### src/rtl/systolic_array_sequencer_pkg.sv
// Shared definitions for the systolic-array pass sequencer: FSM states,
// operand-buffer latency and the wavefront drain length.
package systolic_array_sequencer_pkg;

    localparam int ARRAY_DIM_DEF = 4;
    localparam int K_WIDTH_DEF   = 8;

    // Extra cycles after the last operand read until the far corner PE is final.
    function automatic int drain_cycles(input int dim);
        return 2 * dim - 1;
    endfunction

    localparam int DRAIN_CYCLES  = drain_cycles(ARRAY_DIM_DEF);
    localparam int OP_RD_LATENCY = 1;

    typedef enum logic [2:0] {
        IDLE,
        CLEAR,
        FEED,
        DRAIN,
        DONE
    } seq_state_t;

endpackage

### src/rtl/systolic_array_sequencer_if.sv
// Command, operand-buffer and PE-grid control signals of the sequencer.
// The slave modport is the sequencer's view; master is the command side.
interface systolic_array_sequencer_if
    import systolic_array_sequencer_pkg::*;
#(
    parameter int ARRAY_DIM = ARRAY_DIM_DEF,
    parameter int K_WIDTH   = K_WIDTH_DEF
);
    logic                 start;
    logic [K_WIDTH-1:0]   k_len;
    logic                 stall;
    logic                 op_rd_en;
    logic [K_WIDTH-1:0]   op_rd_addr;
    logic [ARRAY_DIM-1:0] row_valid;
    logic [ARRAY_DIM-1:0] col_valid;
    logic                 acc_clear;
    logic                 result_capture;
    logic                 busy;
    logic                 done;

    modport master (
        output start, k_len, stall,
        input  op_rd_en, op_rd_addr, row_valid, col_valid,
        input  acc_clear, result_capture, busy, done
    );

    modport slave (
        input  start, k_len, stall,
        output op_rd_en, op_rd_addr, row_valid, col_valid,
        output acc_clear, result_capture, busy, done
    );
endinterface

### src/rtl/systolic_array_sequencer_valid_skew_line.sv
// Shift line that turns the operand read strobe into DEPTH skewed valids:
// tap i is the read strobe delayed by LEAD + i cycles.
module valid_skew_line
    import systolic_array_sequencer_pkg::*;
#(
    parameter int DEPTH = ARRAY_DIM_DEF,
    parameter int LEAD  = OP_RD_LATENCY
) (
    input  logic             clk,
    input  logic             reset,
    input  logic             i_serial,
    output logic [DEPTH-1:0] o_taps
);
    localparam int LEN = DEPTH + LEAD - 1;

    logic [LEN-1:0] r_chain;

    // Shifts every cycle, so a stalled read becomes a bubble moving through the grid.
    always_ff @(posedge clk or negedge reset) begin
        if (!reset) begin
            r_chain <= '0;
        end else begin
            r_chain <= {r_chain[LEN-2:0], i_serial};
        end
    end

    assign o_taps = r_chain[LEN-1:LEAD-1];

endmodule

### src/rtl/systolic_array_sequencer.sv
// Sequences one matrix-multiply pass: clear accumulators, feed K operand
// reads with skewed row/column valids, drain the wavefront, then signal done.
module systolic_array_sequencer
    import systolic_array_sequencer_pkg::*;
#(
    parameter int ARRAY_DIM = ARRAY_DIM_DEF,
    parameter int K_WIDTH   = K_WIDTH_DEF
) (
    input  logic                        clk,
    input  logic                        reset,
    systolic_array_sequencer_if.slave   bus
);
    localparam int DRAIN_LEN = drain_cycles(ARRAY_DIM);
    localparam int DRAIN_W   = $clog2(DRAIN_LEN + 1);

    seq_state_t         r_state;
    logic [K_WIDTH-1:0] r_k_len;
    logic [K_WIDTH-1:0] r_feed_cnt;
    logic [DRAIN_W-1:0] r_drain_cnt;
    logic               r_acc_clear;
    logic               r_done;
    logic               r_busy;

    logic               w_rd_en;
    logic               w_last_rd;
    logic [ARRAY_DIM-1:0] w_row_taps;
    logic [ARRAY_DIM-1:0] w_col_taps;

    // NOTE: the read strobe reacts to stall in the same cycle, so it is decoded, not registered.
    assign w_rd_en   = (r_state == FEED) && !bus.stall;
    assign w_last_rd = (r_feed_cnt == r_k_len - 1'b1);

    // NOTE: all state below uses non-blocking assignments so every register sees pre-edge values.
    always_ff @(posedge clk or negedge reset) begin
        if (!reset) begin
            r_state     <= IDLE;
            r_k_len     <= '0;
            r_feed_cnt  <= '0;
            r_drain_cnt <= '0;
            r_acc_clear <= 1'b0;
            r_done      <= 1'b0;
            r_busy      <= 1'b0;
        end else begin
            r_acc_clear <= 1'b0;
            r_done      <= 1'b0;
            case (r_state)
                IDLE: begin
                    if (bus.start) begin
                        r_k_len     <= bus.k_len;
                        r_state     <= CLEAR;
                        r_acc_clear <= 1'b1;
                        r_busy      <= 1'b1;
                    end
                end
                CLEAR: begin
                    r_feed_cnt <= '0;
                    if (r_k_len != '0) begin
                        r_state <= FEED;
                    end else begin
                        r_state <= DONE;
                        r_done  <= 1'b1;
                    end
                end
                FEED: begin
                    if (w_rd_en) begin
                        r_feed_cnt <= r_feed_cnt + 1'b1;
                        if (w_last_rd) begin
                            r_state     <= DRAIN;
                            r_drain_cnt <= DRAIN_W'(DRAIN_LEN);
                        end
                    end
                end
                DRAIN: begin
                    r_drain_cnt <= r_drain_cnt - 1'b1;
                    if (r_drain_cnt == DRAIN_W'(1)) begin
                        r_state <= DONE;
                        r_done  <= 1'b1;
                    end
                end
                DONE: begin
                    r_state <= IDLE;
                    r_busy  <= 1'b0;
                end
                default: begin
                    r_state <= IDLE;
                    r_busy  <= 1'b0;
                end
            endcase
        end
    end

    valid_skew_line #(.DEPTH(ARRAY_DIM), .LEAD(OP_RD_LATENCY)) u_row_skew (
        .clk      (clk),
        .reset    (reset),
        .i_serial (w_rd_en),
        .o_taps   (w_row_taps)
    );

    valid_skew_line #(.DEPTH(ARRAY_DIM), .LEAD(OP_RD_LATENCY)) u_col_skew (
        .clk      (clk),
        .reset    (reset),
        .i_serial (w_rd_en),
        .o_taps   (w_col_taps)
    );

    assign bus.op_rd_en       = w_rd_en;
    assign bus.op_rd_addr     = r_feed_cnt;
    assign bus.row_valid      = w_row_taps;
    assign bus.col_valid      = w_col_taps;
    assign bus.acc_clear      = r_acc_clear;
    assign bus.result_capture = r_done;
    assign bus.done           = r_done;
    assign bus.busy           = r_busy;

endmodule

### src/flat_wrapper.sv
// flat-port wrapper written by rule: the top's interface ports become plain ports
module systolic_array_sequencer_flat import systolic_array_sequencer_pkg::*;
#(
    parameter int ARRAY_DIM = ARRAY_DIM_DEF,
    parameter int K_WIDTH   = K_WIDTH_DEF
)
  (clk, reset, bus_start, bus_k_len, bus_stall, bus_op_rd_en, bus_op_rd_addr, bus_row_valid, bus_col_valid, bus_acc_clear, bus_result_capture, bus_busy, bus_done);
  systolic_array_sequencer_if #(.ARRAY_DIM(ARRAY_DIM), .K_WIDTH(K_WIDTH)) bus_i ();
  input  logic clk;
  input  logic reset;
  input wire logic [$bits(bus_i.start)-1:0] bus_start;
  input wire logic [$bits(bus_i.k_len)-1:0] bus_k_len;
  input wire logic [$bits(bus_i.stall)-1:0] bus_stall;
  output wire logic [$bits(bus_i.op_rd_en)-1:0] bus_op_rd_en;
  output wire logic [$bits(bus_i.op_rd_addr)-1:0] bus_op_rd_addr;
  output wire logic [$bits(bus_i.row_valid)-1:0] bus_row_valid;
  output wire logic [$bits(bus_i.col_valid)-1:0] bus_col_valid;
  output wire logic [$bits(bus_i.acc_clear)-1:0] bus_acc_clear;
  output wire logic [$bits(bus_i.result_capture)-1:0] bus_result_capture;
  output wire logic [$bits(bus_i.busy)-1:0] bus_busy;
  output wire logic [$bits(bus_i.done)-1:0] bus_done;
  assign bus_i.start = bus_start;
  assign bus_i.k_len = bus_k_len;
  assign bus_i.stall = bus_stall;
  assign bus_op_rd_en = bus_i.op_rd_en;
  assign bus_op_rd_addr = bus_i.op_rd_addr;
  assign bus_row_valid = bus_i.row_valid;
  assign bus_col_valid = bus_i.col_valid;
  assign bus_acc_clear = bus_i.acc_clear;
  assign bus_result_capture = bus_i.result_capture;
  assign bus_busy = bus_i.busy;
  assign bus_done = bus_i.done;
  systolic_array_sequencer #(.ARRAY_DIM(ARRAY_DIM), .K_WIDTH(K_WIDTH)) u_core (.clk(clk), .reset(reset), .bus(bus_i));
endmodule
### config.mk
export PLATFORM = asap7
export DESIGN_NAME = systolic_array_sequencer_flat
export DESIGN_NICKNAME = d
export VERILOG_FILES = /design/src/rtl/systolic_array_sequencer_pkg.sv /design/src/rtl/systolic_array_sequencer_if.sv /design/src/rtl/systolic_array_sequencer_valid_skew_line.sv /design/src/rtl/systolic_array_sequencer.sv /design/src/flat_wrapper.sv
export SDC_FILE = /design/constraint.sdc
export NUM_CORES = 1
export LEC_CHECK = 0
export ABC_AREA = 1
export BUFFER_PORTS_ARGS = -buffer_cell BUFx2_ASAP7_75t_R
export CAP_MARGIN = 10
export CORE_ASPECT_RATIO = 0.75
export CORE_UTILIZATION = 52
export CORNER = TC
export CTS_CLUSTER_DIAMETER = 50
export DETAILED_ROUTE_END_ITERATION = 8
export GPL_TIMING_DRIVEN = 0
export PLACE_DENSITY_LB_ADDON = 0.2
export RECOVER_POWER = 25
export SYNTH_ARGS = -nofsm -noshare
export SYNTH_HDL_FRONTEND = slang
export SYNTH_HIERARCHICAL = 1
export SYNTH_MINIMUM_KEEP_SIZE = 0
export SYNTH_SLANG_ARGS = --single-unit
### constraint.sdc
# times in ps, capacitances in fF
create_clock -name clk -period 290 [get_ports clk]
set_input_delay 14.5 -clock clk [delete_from_list [all_inputs] [get_ports clk]]
set_output_delay 14.5 -clock clk [all_outputs]
set_load 5 [all_outputs]
==> results of run 1 <==
-- what timing repair did --
item / in CTS / in global routing
pin swaps: 2 / 1
endpoints found under the hold margin: 44 / 0
hold buffers: 15 / 0
cloned: 0 / 0
setup endpoints to repair: 5 / 6
setup buffers: 6 / 4
gates resized for setup: 0 / 3
-- state kept, by name, indices dropped and copies added (netlist names) --
register                  flops
u_core/bus.acc_clear          1
u_core/bus.busy               1
u_core/bus.done               1
u_core/bus.op_rd_addr         8
u_core/r_drain_cnt            3
u_core/r_k_len                8
u_core/r_state                3
u_core/u_col_skew/o_taps      4
u_core/u_row_skew/o_taps      4
-- placed cells by master (no fill, tap or decap) --
master,n
BUFx2,53
DFFASRHQNx1,33
TIEHIx1,33
INVx1,30
NAND2x1,20
NOR2x1,19
AO21x1,13
AND3x1,12
BUFx3,11
AOI21x1,10
OAI21x1,8
INVx3,8
INVx2,7
OA21x2,6
NAND2x2,5
AND2x2,5
XOR2x2,4
BUFx8,2
NOR2x2,2
AO32x1,2
OA211x2,2
XOR2x1,2
NAND3x1,2
AOI211x1,2
BUFx10,1
AND2x4,1
NOR3x2,1
OR4x1,1
NOR3x1,1
OR3x1,1
AND4x1,1
AOI22x1,1
-- worst min-delay path: stages --
cell and delay (ps):
BUFx2 15, BUFx2 17, AND3x1 15, AO21x1 17
-- worst min-delay path by stage --
stage / endpoint
finish: u_core/r_k_len[1]
detailed placement: u_core/r_k_len[7]
global route: u_core/r_k_len[1]
floorplan: u_core/bus.acc_clear
global placement: u_core/r_k_len[7]
CTS: u_core/r_k_len[1]
-- layout make-up --
type | count | area, µm² | area share [%]
inverter | 45 | 2.30 | 6.41
multi-input combinational | 121 | 12.9 | 36.0
buffer | 3 | 0.233 | 0.650
tap | 46 | 1.34 | 3.74
timing repair buffer | 56 | 4.23 | 11.8
clock buffer | 8 | 0.919 | 2.56
sequential | 33 | 12.5 | 34.8
tie | 33 | 1.44 | 4.02
-- cell families after synthesis --
| family | synth area share, % |
|---|---|
| AO/OA/AOI/OAI | 17.2 |
| buffers and inverters | 8.95 |
| other | 0.468 |
| flip-flops | 44.6 |
| AND/OR/NAND/NOR | 25.2 |
| XOR/XNOR | 3.54 |
-- power by group through the flow --
stage / registers (mW) / logic, mW / clock network (mW)
4_1_cts: 0.229 / 0.447 / 0.101
6_report: 0.230 / 0.455 / 0.0998
2_1_floorplan: 0.232 / 0.364 / 0
5_1_grt: 0.233 / 0.476 / 0.105
3_5_place_dp: 0.239 / 0.418 / 0
3_3_place_gp: 0.238 / 0.416 / 0
-- layer usage --
metal | share of wire, % | vias to the layer above | global-route usage, %
M4 | 8.4 | 25 | 2.58
M6 | 0 | 0 | 0
M5 | 3.8 | 0 | 2.55
M1 | - | 785 | -
M3 | 44 | 103 | 12.9
M2 | 43 | 1070 | 17.8
M7 | 0 | - | 0
-- per-stage QoR --
step	TNS (ps)	instance area, µm²	hold WS (ps)	worst slack [ps]
finish	-12.7	35.9	8.39	-4.77
global placement	-43.1	32.9	39.2	-12.3
floorplan	0	29.3	-6.66	2.93
global route	-51.3	35.9	5.90	-14.0
CTS	-9.97	35.5	7.01	-3.39
detailed placement	-51.3	32.9	39.4	-13.7
==> results.md, run 1 <==
- Drt pass-1 iters: 4
- Clock root cell: BUFx2
- First-pass GRT wire length: 809 µm
- Largest net degree at the start of global routing: 31
- HP Start: bus_k_len[1]
- HPWL Detailed: 364 µm
- Starting Density: 53.6%
- PortBufs: 31
- R2r setup slk: -5 ps
- Syn Area/Cell: 0.137 µm²
- Total CTS buffers: 5
- GP Congestion: 0.509
- FILL cells: 288
- Mapped Area: 28.0 µm²
- CTS tree: done
- Worst Setup SP: u_core/r_k_len[2]
- Non-Filler Instances: 345
- Initial DRC Count: 42
- CP Launch Type: flip-flop
- Critical Path End: u_core/r_drain_cnt[1]
- Rel. slew slack: 58.9%
- WL M2: 206 µm
- Cells after synthesis: 205
- Fmax: 3390 MHz
- I/O pin count: 33
- Vias: 1983
- Tmin final: 295 ps
- Top cell by count, worst path: NAND2x1
- CP max FO: 4
- Comb pwr share: 58.0%
- M4 wire len: 40 µm
- P_leak: 24.6 nW
- DIE AREA: 87.5 µm²
- Final core occ: 68.6%
- Fin nets: 310
- Inserted Diodes: 0
- Sequential fraction of design power: 29.3%
- Status: complete, but fails checks
- Crit-path slowest cell: DFFASRHQNx1
- Hold path depth: 4
- DR DRC count: 0
- Clock network power share: 12.7%
- Internal power consumption: 0.422 mW
- Most frequent cell after synthesis: DFFASRHQNx1
- Period utilization: 102%
- FP Rows: 23
- Inst Count DP: 312
- CP Class: flip-flop to flip-flop
- Worst setup margin: -4.77 ps
- CORE AREA: 52.3 µm²
- Drt via density: 5.75
- Synth top cells by count: DFFASRHQNx1 (33), INVx1 (32), NAND2x1 (20), NOR2x1 (20), AO21x1 (13)
- CTS max path bufs: 2
- Reg2reg path depth: 11
- Gr usage total: 7.26%
- Failing checks: setup timing
- Hold Vio Cnt, Final: 0
- Post-DRT Antenna Nets: 0
- Remaining Overflow, GRT: 0
- Ys Warns: 35
- Peak VDD IR: 8.54 mV
- Total wire length: 476 µm
- WP data required: 322 ps
- Sequential area share after synthesis: 44.6%
- Worst-Skew Late Latency: 51 ps
- Clock Pin Slew Worst Setup and Hold Paths: 31 ps
- Yosys top cell area share: 44.6%
- Dominant cells by area after synthesis: DFFASRHQNx1 (45%), NAND2x1 (6.2%), NOR2x1 (6.2%)
- Setup Skew: 4.46 ps
- Async S/R FF share, synth: 100%
- H-Tree Depth: 2
- Wire length on M3: 210 µm
- Post-synth top area cell: DFFASRHQNx1
- Critical path buffers and inverters: 1
- Share of cells above drive strength 1: 36.1%
- Yosys reg bits: 33
- Critical Path AT: 327 ps
- Final setup fails: 4
- CP Capture Type: flip-flop
- RSZ-0062 raised after global routing: yes
- Sink Count: 33
- Die Span Y: 8.36 µm
- Sw frac: 46.2%
- CP max stage delay: 76 ps
- Worst-Margin Slew: 132 ps
- Crit-path leading delay family: simple AND/OR/NAND/NOR gates
- Netlist cell types: 30
- Critical path depth: 11
- Routed len/inst: 1.38 µm
- Area Growth Syn to Fin: 28.1%
- Max-slew violations: 0
- RR Startpoint: u_core/r_k_len[2]
- Sw power: 0.363 mW
- Die width: 10.5 µm
- Max-Cap Viols: 0
- Top FF cell, synth: DFFASRHQNx1
- Endpoint of the worst register-to-register path: u_core/r_drain_cnt[1]
- Power per cell area: 21800 mW/mm²
- Critical path cell sequence: NAND2x2, INVx2, NAND2x2, NAND2x1, XOR2x2, NAND2x1, NOR2x1, NAND2x1, OAI21x1, AOI21x1, NOR2x1
- Total Power: 0.784 mW
- Vias in the first global route: 1788
- HP Class: input port to flip-flop
(Power assumes the default switching activity.)
==> run 2: changes to the inputs <==
--- a/config.mk
+++ b/config.mk
@@ -16,6 +16,7 @@
 export GPL_TIMING_DRIVEN = 0
 export PLACE_DENSITY_LB_ADDON = 0.2
 export RECOVER_POWER = 25
+export REMOVE_ABC_BUFFERS = 1
 export SYNTH_ARGS = -nofsm -noshare
 export SYNTH_HDL_FRONTEND = slang
 export SYNTH_HIERARCHICAL = 1
==> run 2 against run 1 <==
Net effect:
- the flow still finishes with violations (setup timing)
- non-clock buffer count is the same
- highest routed layer unchanged
- via count grew 1.7%
- final cell count is the same
- combinational power grew 2%
==> results.md, run 2 (same netlist as run 1, synthesis figures left out) <==
- Share of cells above drive strength 1: 36.1%
- P_leak: 24.2 nW
- Period utilization: 101%
- CP Capture Type: flip-flop
- Worst-Skew Late Latency: 54 ps
- Routed len/inst: 1.48 µm
- Final instance area: 35.7 µm²
- M4 wire len: 43 µm
- Final setup fails: 4
- Worst setup margin: -3.33 ps
- Failing checks: setup timing
- Fin nets: 310
- HP Class: input port to asynchronous set/reset pin
- Hold Vio Cnt, Final: 0
- CTS tree: done
- PortBufs: 32
- FILL cells: 285
- DR DRC count: 0
- Largest net degree at the start of global routing: 27
- H-Tree Depth: 2
- Setup Skew: 5.58 ps
- Fmax: 3410 MHz
- Clock Pin Slew Worst Setup and Hold Paths: 37 ps
- Critical Path AT: 328 ps
- DIE AREA: 87.5 µm²
- FP Rows: 23
- CP Class: flip-flop to flip-flop
- Max-slew violations: 0
- CORE AREA: 52.3 µm²
- HPWL Detailed: 365 µm
- Total CTS buffers: 5
- CP max FO: 6
- WL M2: 214 µm
- Sink Count: 33
- I/O pin count: 33
- Initial DRC Count: 18
- Drt pass-1 iters: 2
- Post-DRT Antenna Nets: 0
- WP data required: 325 ps
- Die width: 10.5 µm
- RSZ-0062 raised after global routing: yes
- R2r setup slk: -3 ps
- Place WS: -18.4 ps
- Commonest non-fill, non-tap cell in the layout: BUFx2
- Peak VDD IR: 8.24 mV
- Status: complete, but fails checks
- CTS max path bufs: 2
- CP Launch Type: flip-flop
- Placed cell area: 32.8 µm²
- Clock root cell: BUFx2
- Die Span Y: 8.36 µm
- Total wire length: 509 µm
- GP Congestion: 0.507
- Vias in the first global route: 1820
- Final hold slack: 0.761 ps
- First-pass GRT wire length: 827 µm
- Worst-Margin Slew: 112 ps
- Vias: 2017
- Area Growth Syn to Fin: 27.5%
- Rel. slew slack: 64.9%
- Drt via density: 5.85
- Starting Density: 53.6%
- Most frequent cells in the layout: BUFx2 (53), DFFASRHQNx1 (33), TIEHIx1 (33)
- Max-Cap Viols: 0
- Remaining Overflow, GRT: 0
- Gr usage total: 7.47%
- Power per cell area: 21500 mW/mm²
- Tmin final: 293 ps
- Inserted Diodes: 0
- Wire length on M3: 235 µm
## run 2: metrics by stage
step	setup TNS (ps)	instances	utilization, %	total power [mW]
after floorplan	0	232	-	0.592
after global placement	-64.6	310	62.7	0.651
after detailed placement	-72.4	310	62.7	0.655
after CTS	0	339	67.1	0.750
after global routing	-48.9	345	68.3	0.800
final	-9.12	345	68.3	0.770
## run 2: area by class of cell
cell class | instances | area, µm² | area share [%]
Multi-Input combinational cell | 121 | 13.0 | 36.4
Sequential cell | 33 | 12.5 | 35.0
Timing Repair Buffer | 59 | 4.52 | 12.6
Inverter | 45 | 2.30 | 6.45
Tie cell | 33 | 1.44 | 4.04
Tap cell | 46 | 1.34 | 3.75
Clock buffer | 5 | 0.365 | 1.02
Clock inverter | 3 | 0.262 | 0.734
## run 2: worst paths after layout
path | startpoint | endpoint | cells past startpoint
worst max-delay path | u_core/r_k_len[1] | u_core/r_drain_cnt[1] | 8
worst min-delay path | reset | u_core/u_col_skew/o_taps[0] | 4
worst max register to register | u_core/r_k_len[1] | u_core/r_drain_cnt[1] | 8
worst min register to register | u_core/u_row_skew/o_taps[0] | u_core/u_row_skew/o_taps[1] | 1
max in group asynchronous | reset | u_core/u_row_skew/o_taps[1] | 5
min in group clk | bus_k_len[1] | u_core/r_k_len[1] | 4
## run 2: timing repair
item	4_1_cts	5_1_grt
resized for setup	3	1
hold endpoints to repair	44	0
setup buffers	5	6
hold buffers	16	0
pin swaps	3	2
setup endpoints to repair	5	6
## run 2: worst max-delay path, stage by stage, from the launching register on
cell and delay (ps):
DFFASRHQNx1 81, NAND2x2 36, NOR3x2 29, NAND2x2 24, XOR2x1 17, XOR2x1 29, OAI21x1 27, AOI21x1 16
NOR2x1 14
## run 2: per-layer routing
layer  track usage (%)  share of wire (%)
M7                   0                  0
M6                   0                  0
M5                2.20                3.1
M4                2.58                8.4
M3                13.6                 46
M2                18.4                 42
## run 2: where the power goes
group          switching (mW)  internal [mW]  total [mW]  leakage, nW
Combinational           0.272          0.194       0.466         18.2
Clock                  0.0529         0.0226      0.0755        0.648
Sequential             0.0486          0.179       0.228         5.31
Total                   0.374          0.396       0.770         24.2
==> run 3: changes to the inputs <==
--- a/config.mk
+++ b/config.mk
@@ -5,11 +5,12 @@
 export SDC_FILE = /design/constraint.sdc
 export NUM_CORES = 1
 export LEC_CHECK = 0
-export ABC_AREA = 1
 export BUFFER_PORTS_ARGS = -buffer_cell BUFx2_ASAP7_75t_R
 export CAP_MARGIN = 10
+export CELL_PAD_IN_SITES_DETAIL_PLACEMENT = 0
+export CELL_PAD_IN_SITES_GLOBAL_PLACEMENT = 1
 export CORE_ASPECT_RATIO = 0.75
-export CORE_UTILIZATION = 52
+export CORE_UTILIZATION = 41
 export CORNER = TC
 export CTS_CLUSTER_DIAMETER = 50
 export DETAILED_ROUTE_END_ITERATION = 8
==> run 3 against run 2 <==
Net effect:
- the flow finishes with violations (hold timing)
- critical path depth is 1 lower
- synthesized area is 9.6% lower
- clock power is 32% higher
- hold slack worse by 2.7 ps
- critical path type unchanged
- highest routed layer unchanged
==> results.md, run 3 <==
- Total wire length: 433 µm
- Final instance area: 33.5 µm²
- Period utilization: 98.8%
- Sink Count: 33
- Synth top cells by count: DFFASRHQNx1 (33), INVx1 (19), AO21x1 (18)
- Most frequent cell after synthesis: DFFASRHQNx1
- Routed len/inst: 1.37 µm
- Syn Area/Cell: 0.147 µm²
- Final core occ: 57.3%
- Worst-Skew Late Latency: 51 ps
- FP Rows: 24
- I/O pin count: 33
- Area Growth Syn to Fin: 32.1%
- Non-Filler Instances: 316
- FILL cells: 327
- Final hold slack: -1.97 ps
- Fmax: 3490 MHz
- Endpoint of the worst register-to-register path: u_core/r_state[0]
- Multi-input logic area: 11.0 µm²
- HP Class: input port to asynchronous set/reset pin
- Vias in the first global route: 1710
- Yosys reg bits: 33
- Rel. slew slack: 53.0%
- Starting Density: 43.3%
- Setup Skew: 4.60 ps
- Dominant cells by area after synthesis: DFFASRHQNx1 (49%), XNOR2x2 (6.3%), AO21x1 (6.2%)
- Tmin final: 286 ps
- CP Class: flip-flop to flip-flop
- TNS Setup: 0 ps
- Yosys top cell area share: 49.4%
- Total Power: 0.372 mW
- Commonest non-fill, non-tap cell in the layout: BUFx2
- Share of cells above drive strength 1: 39.2%
- Reg2reg path depth: 7
- RSZ-0062 raised after global routing: yes
- Top FF cell, synth: DFFASRHQNx1
- Die Span Y: 8.81 µm
- Sequential area share after synthesis: 49.4%
- Cells after synthesis: 172
- CTS max path bufs: 2
- Power per cell area: 11100 mW/mm²
- Largest net degree at the start of global routing: 34
- Place WS: -14.6 ps
- HPWL Detailed: 316 µm
- Drt pass-1 iters: 2
- Sequential cell area: 12.5 µm²
- Max-Cap Viols: 0
- CP Launch Type: flip-flop
- Mapped Area: 25.3 µm²
- Gr usage total: 5.96%
- Remaining Overflow, GRT: 0
- DIE AREA: 97.5 µm²
- CORE AREA: 58.4 µm²
- CP Capture Type: flip-flop
- Final setup fails: 0
- P_leak: 26.3 nW
- Die width: 11.1 µm
- WP data required: 324 ps
- Critical Path End: u_core/r_state[0]
- RR Startpoint: u_core/r_k_len[3]
- First-pass GRT wire length: 747 µm
- Ys Warns: 35
- Most frequent cells in the layout: BUFx2 (55), DFFASRHQNx1 (33), TIEHIx1 (33)
- GP Congestion: 0.507
- R2r setup slk: 4 ps
- Crit-path leading delay family: flip-flops
- Inst Count DP: 279
- Hold Vio Cnt, Final: 10
- Clock root cell: BUFx2
- Critical path cell sequence: BUFx3, XNOR2x2, XNOR2x1, OR4x1, AO21x1, OA211x2, OAI21x1
- Vias: 1783
- H-Tree Depth: 2
- Placed cell area: 30.1 µm²
- Critical Path AT: 320 ps
- Worst-Margin Slew: 150 ps
- Netlist cell types: 29
- Clock Pin Slew Worst Setup and Hold Paths: 32 ps
- Worst Setup SP: u_core/r_k_len[3]
- Peak VDD IR: 2.66 mV
- Async S/R FF share, synth: 100%
- Status: complete, but fails checks
- Max-slew violations: 0
- Post-DRT Antenna Nets: 0
- PortBufs: 32
- Failing checks: hold timing
- Drt via density: 5.64
- CTS tree: done
- Inserted Diodes: 0
- DR DRC count: 0
- Critical path depth: 7
- Crit-path slowest cell: DFFASRHQNx1
- CP max FO: 5
- Total CTS buffers: 5
- Post-synth top area cell: DFFASRHQNx1
- Fin nets: 279
- Initial DRC Count: 49
- Critical path buffers and inverters: 1
- Worst setup margin: 3.59 ps
- CP max stage delay: 78 ps
-- run 3: cell count changes after synthesis, sizes merged, moves of 3 or more --
cell and delta:
NOR2 -10, INV -16, OR3 +7, OA21 -4, OAI21 -4, XNOR2 +12
AO21 +6, NAND2 -18, AOI21 -4, OR2 +3, OR4 +3, AND3 +3
XOR2 -6, AND4 +4
-- run 3: worst min path at each step --
stage | start | to | slack, ps | cells past startpoint
after global placement | bus_k_len[3] | u_core/r_k_len[3] | 39 | 2
final | reset | u_core/r_k_len[7] | -2 | 2
after global routing | bus_stall | u_core/u_row_skew/o_taps[0] | 0.6 | 3
after CTS | reset | u_core/r_k_len[2] | 1 | 2
after floorplan | reset | u_core/bus.acc_clear | -7 | 0
after detailed placement | bus_k_len[5] | u_core/r_k_len[5] | 39 | 2
-- run 3: cells by family (layout without fill, tap and decap cells) --
| group | after synthesis | after routing | synth area share, % |
|---|---|---|---|
| AOI/OAI and AO/OA | 34 | 34 | 13.9 |
| and+or+nand+nor | 58 | 58 | 21.2 |
| xor gates and xnor gates | 12 | 12 | 7.71 |
| other | 3 | 33 | 0.518 |
| buffers and inverters | 32 | 98 | 7.25 |
| DFF | 33 | 33 | 49.4 |
-- run 3: power breakdown --
group	internal [mW]	switching (mW)
sequential	0.126	0.0195
combinational	0.0628	0.0645
clock	0.0549	0.0447
-- run 3: area by class of cell --
type	instances	area share, %
sequential	33	37.4
tie	33	4.31
timing repair buffer	61	13.8
clock buffer	8	2.75
inverter	29	4.62
multi-input combinational	104	33.0
tap	48	4.18
-- run 3: layer usage --
| metal | share of wire [%] | routed length [µm] | vias up | GRT usage [%] |
|---|---|---|---|---|
| M1 | - | - | 715 | - |
| M7 | 0 | 0 | - | 0 |
| M3 | 46 | 200 | 84 | 11.1 |
| M5 | 4.6 | 20 | 0 | 2.19 |
| M6 | 0 | 0 | 0 | 0 |
| M2 | 40 | 173 | 960 | 13.5 |
| M4 | 8.8 | 38 | 24 | 2.53 |
-- run 3: what timing repair did --
item | in CTS | in global routing
setup buffers | 10 | 1
gates cloned | 0 | 0
hold buffers | 18 | 0
pin swaps | 0 | 1
hold endpoints to repair | 42 | 0
endpoints found under the setup margin | 4 | 4
resized for setup | 0 | 2
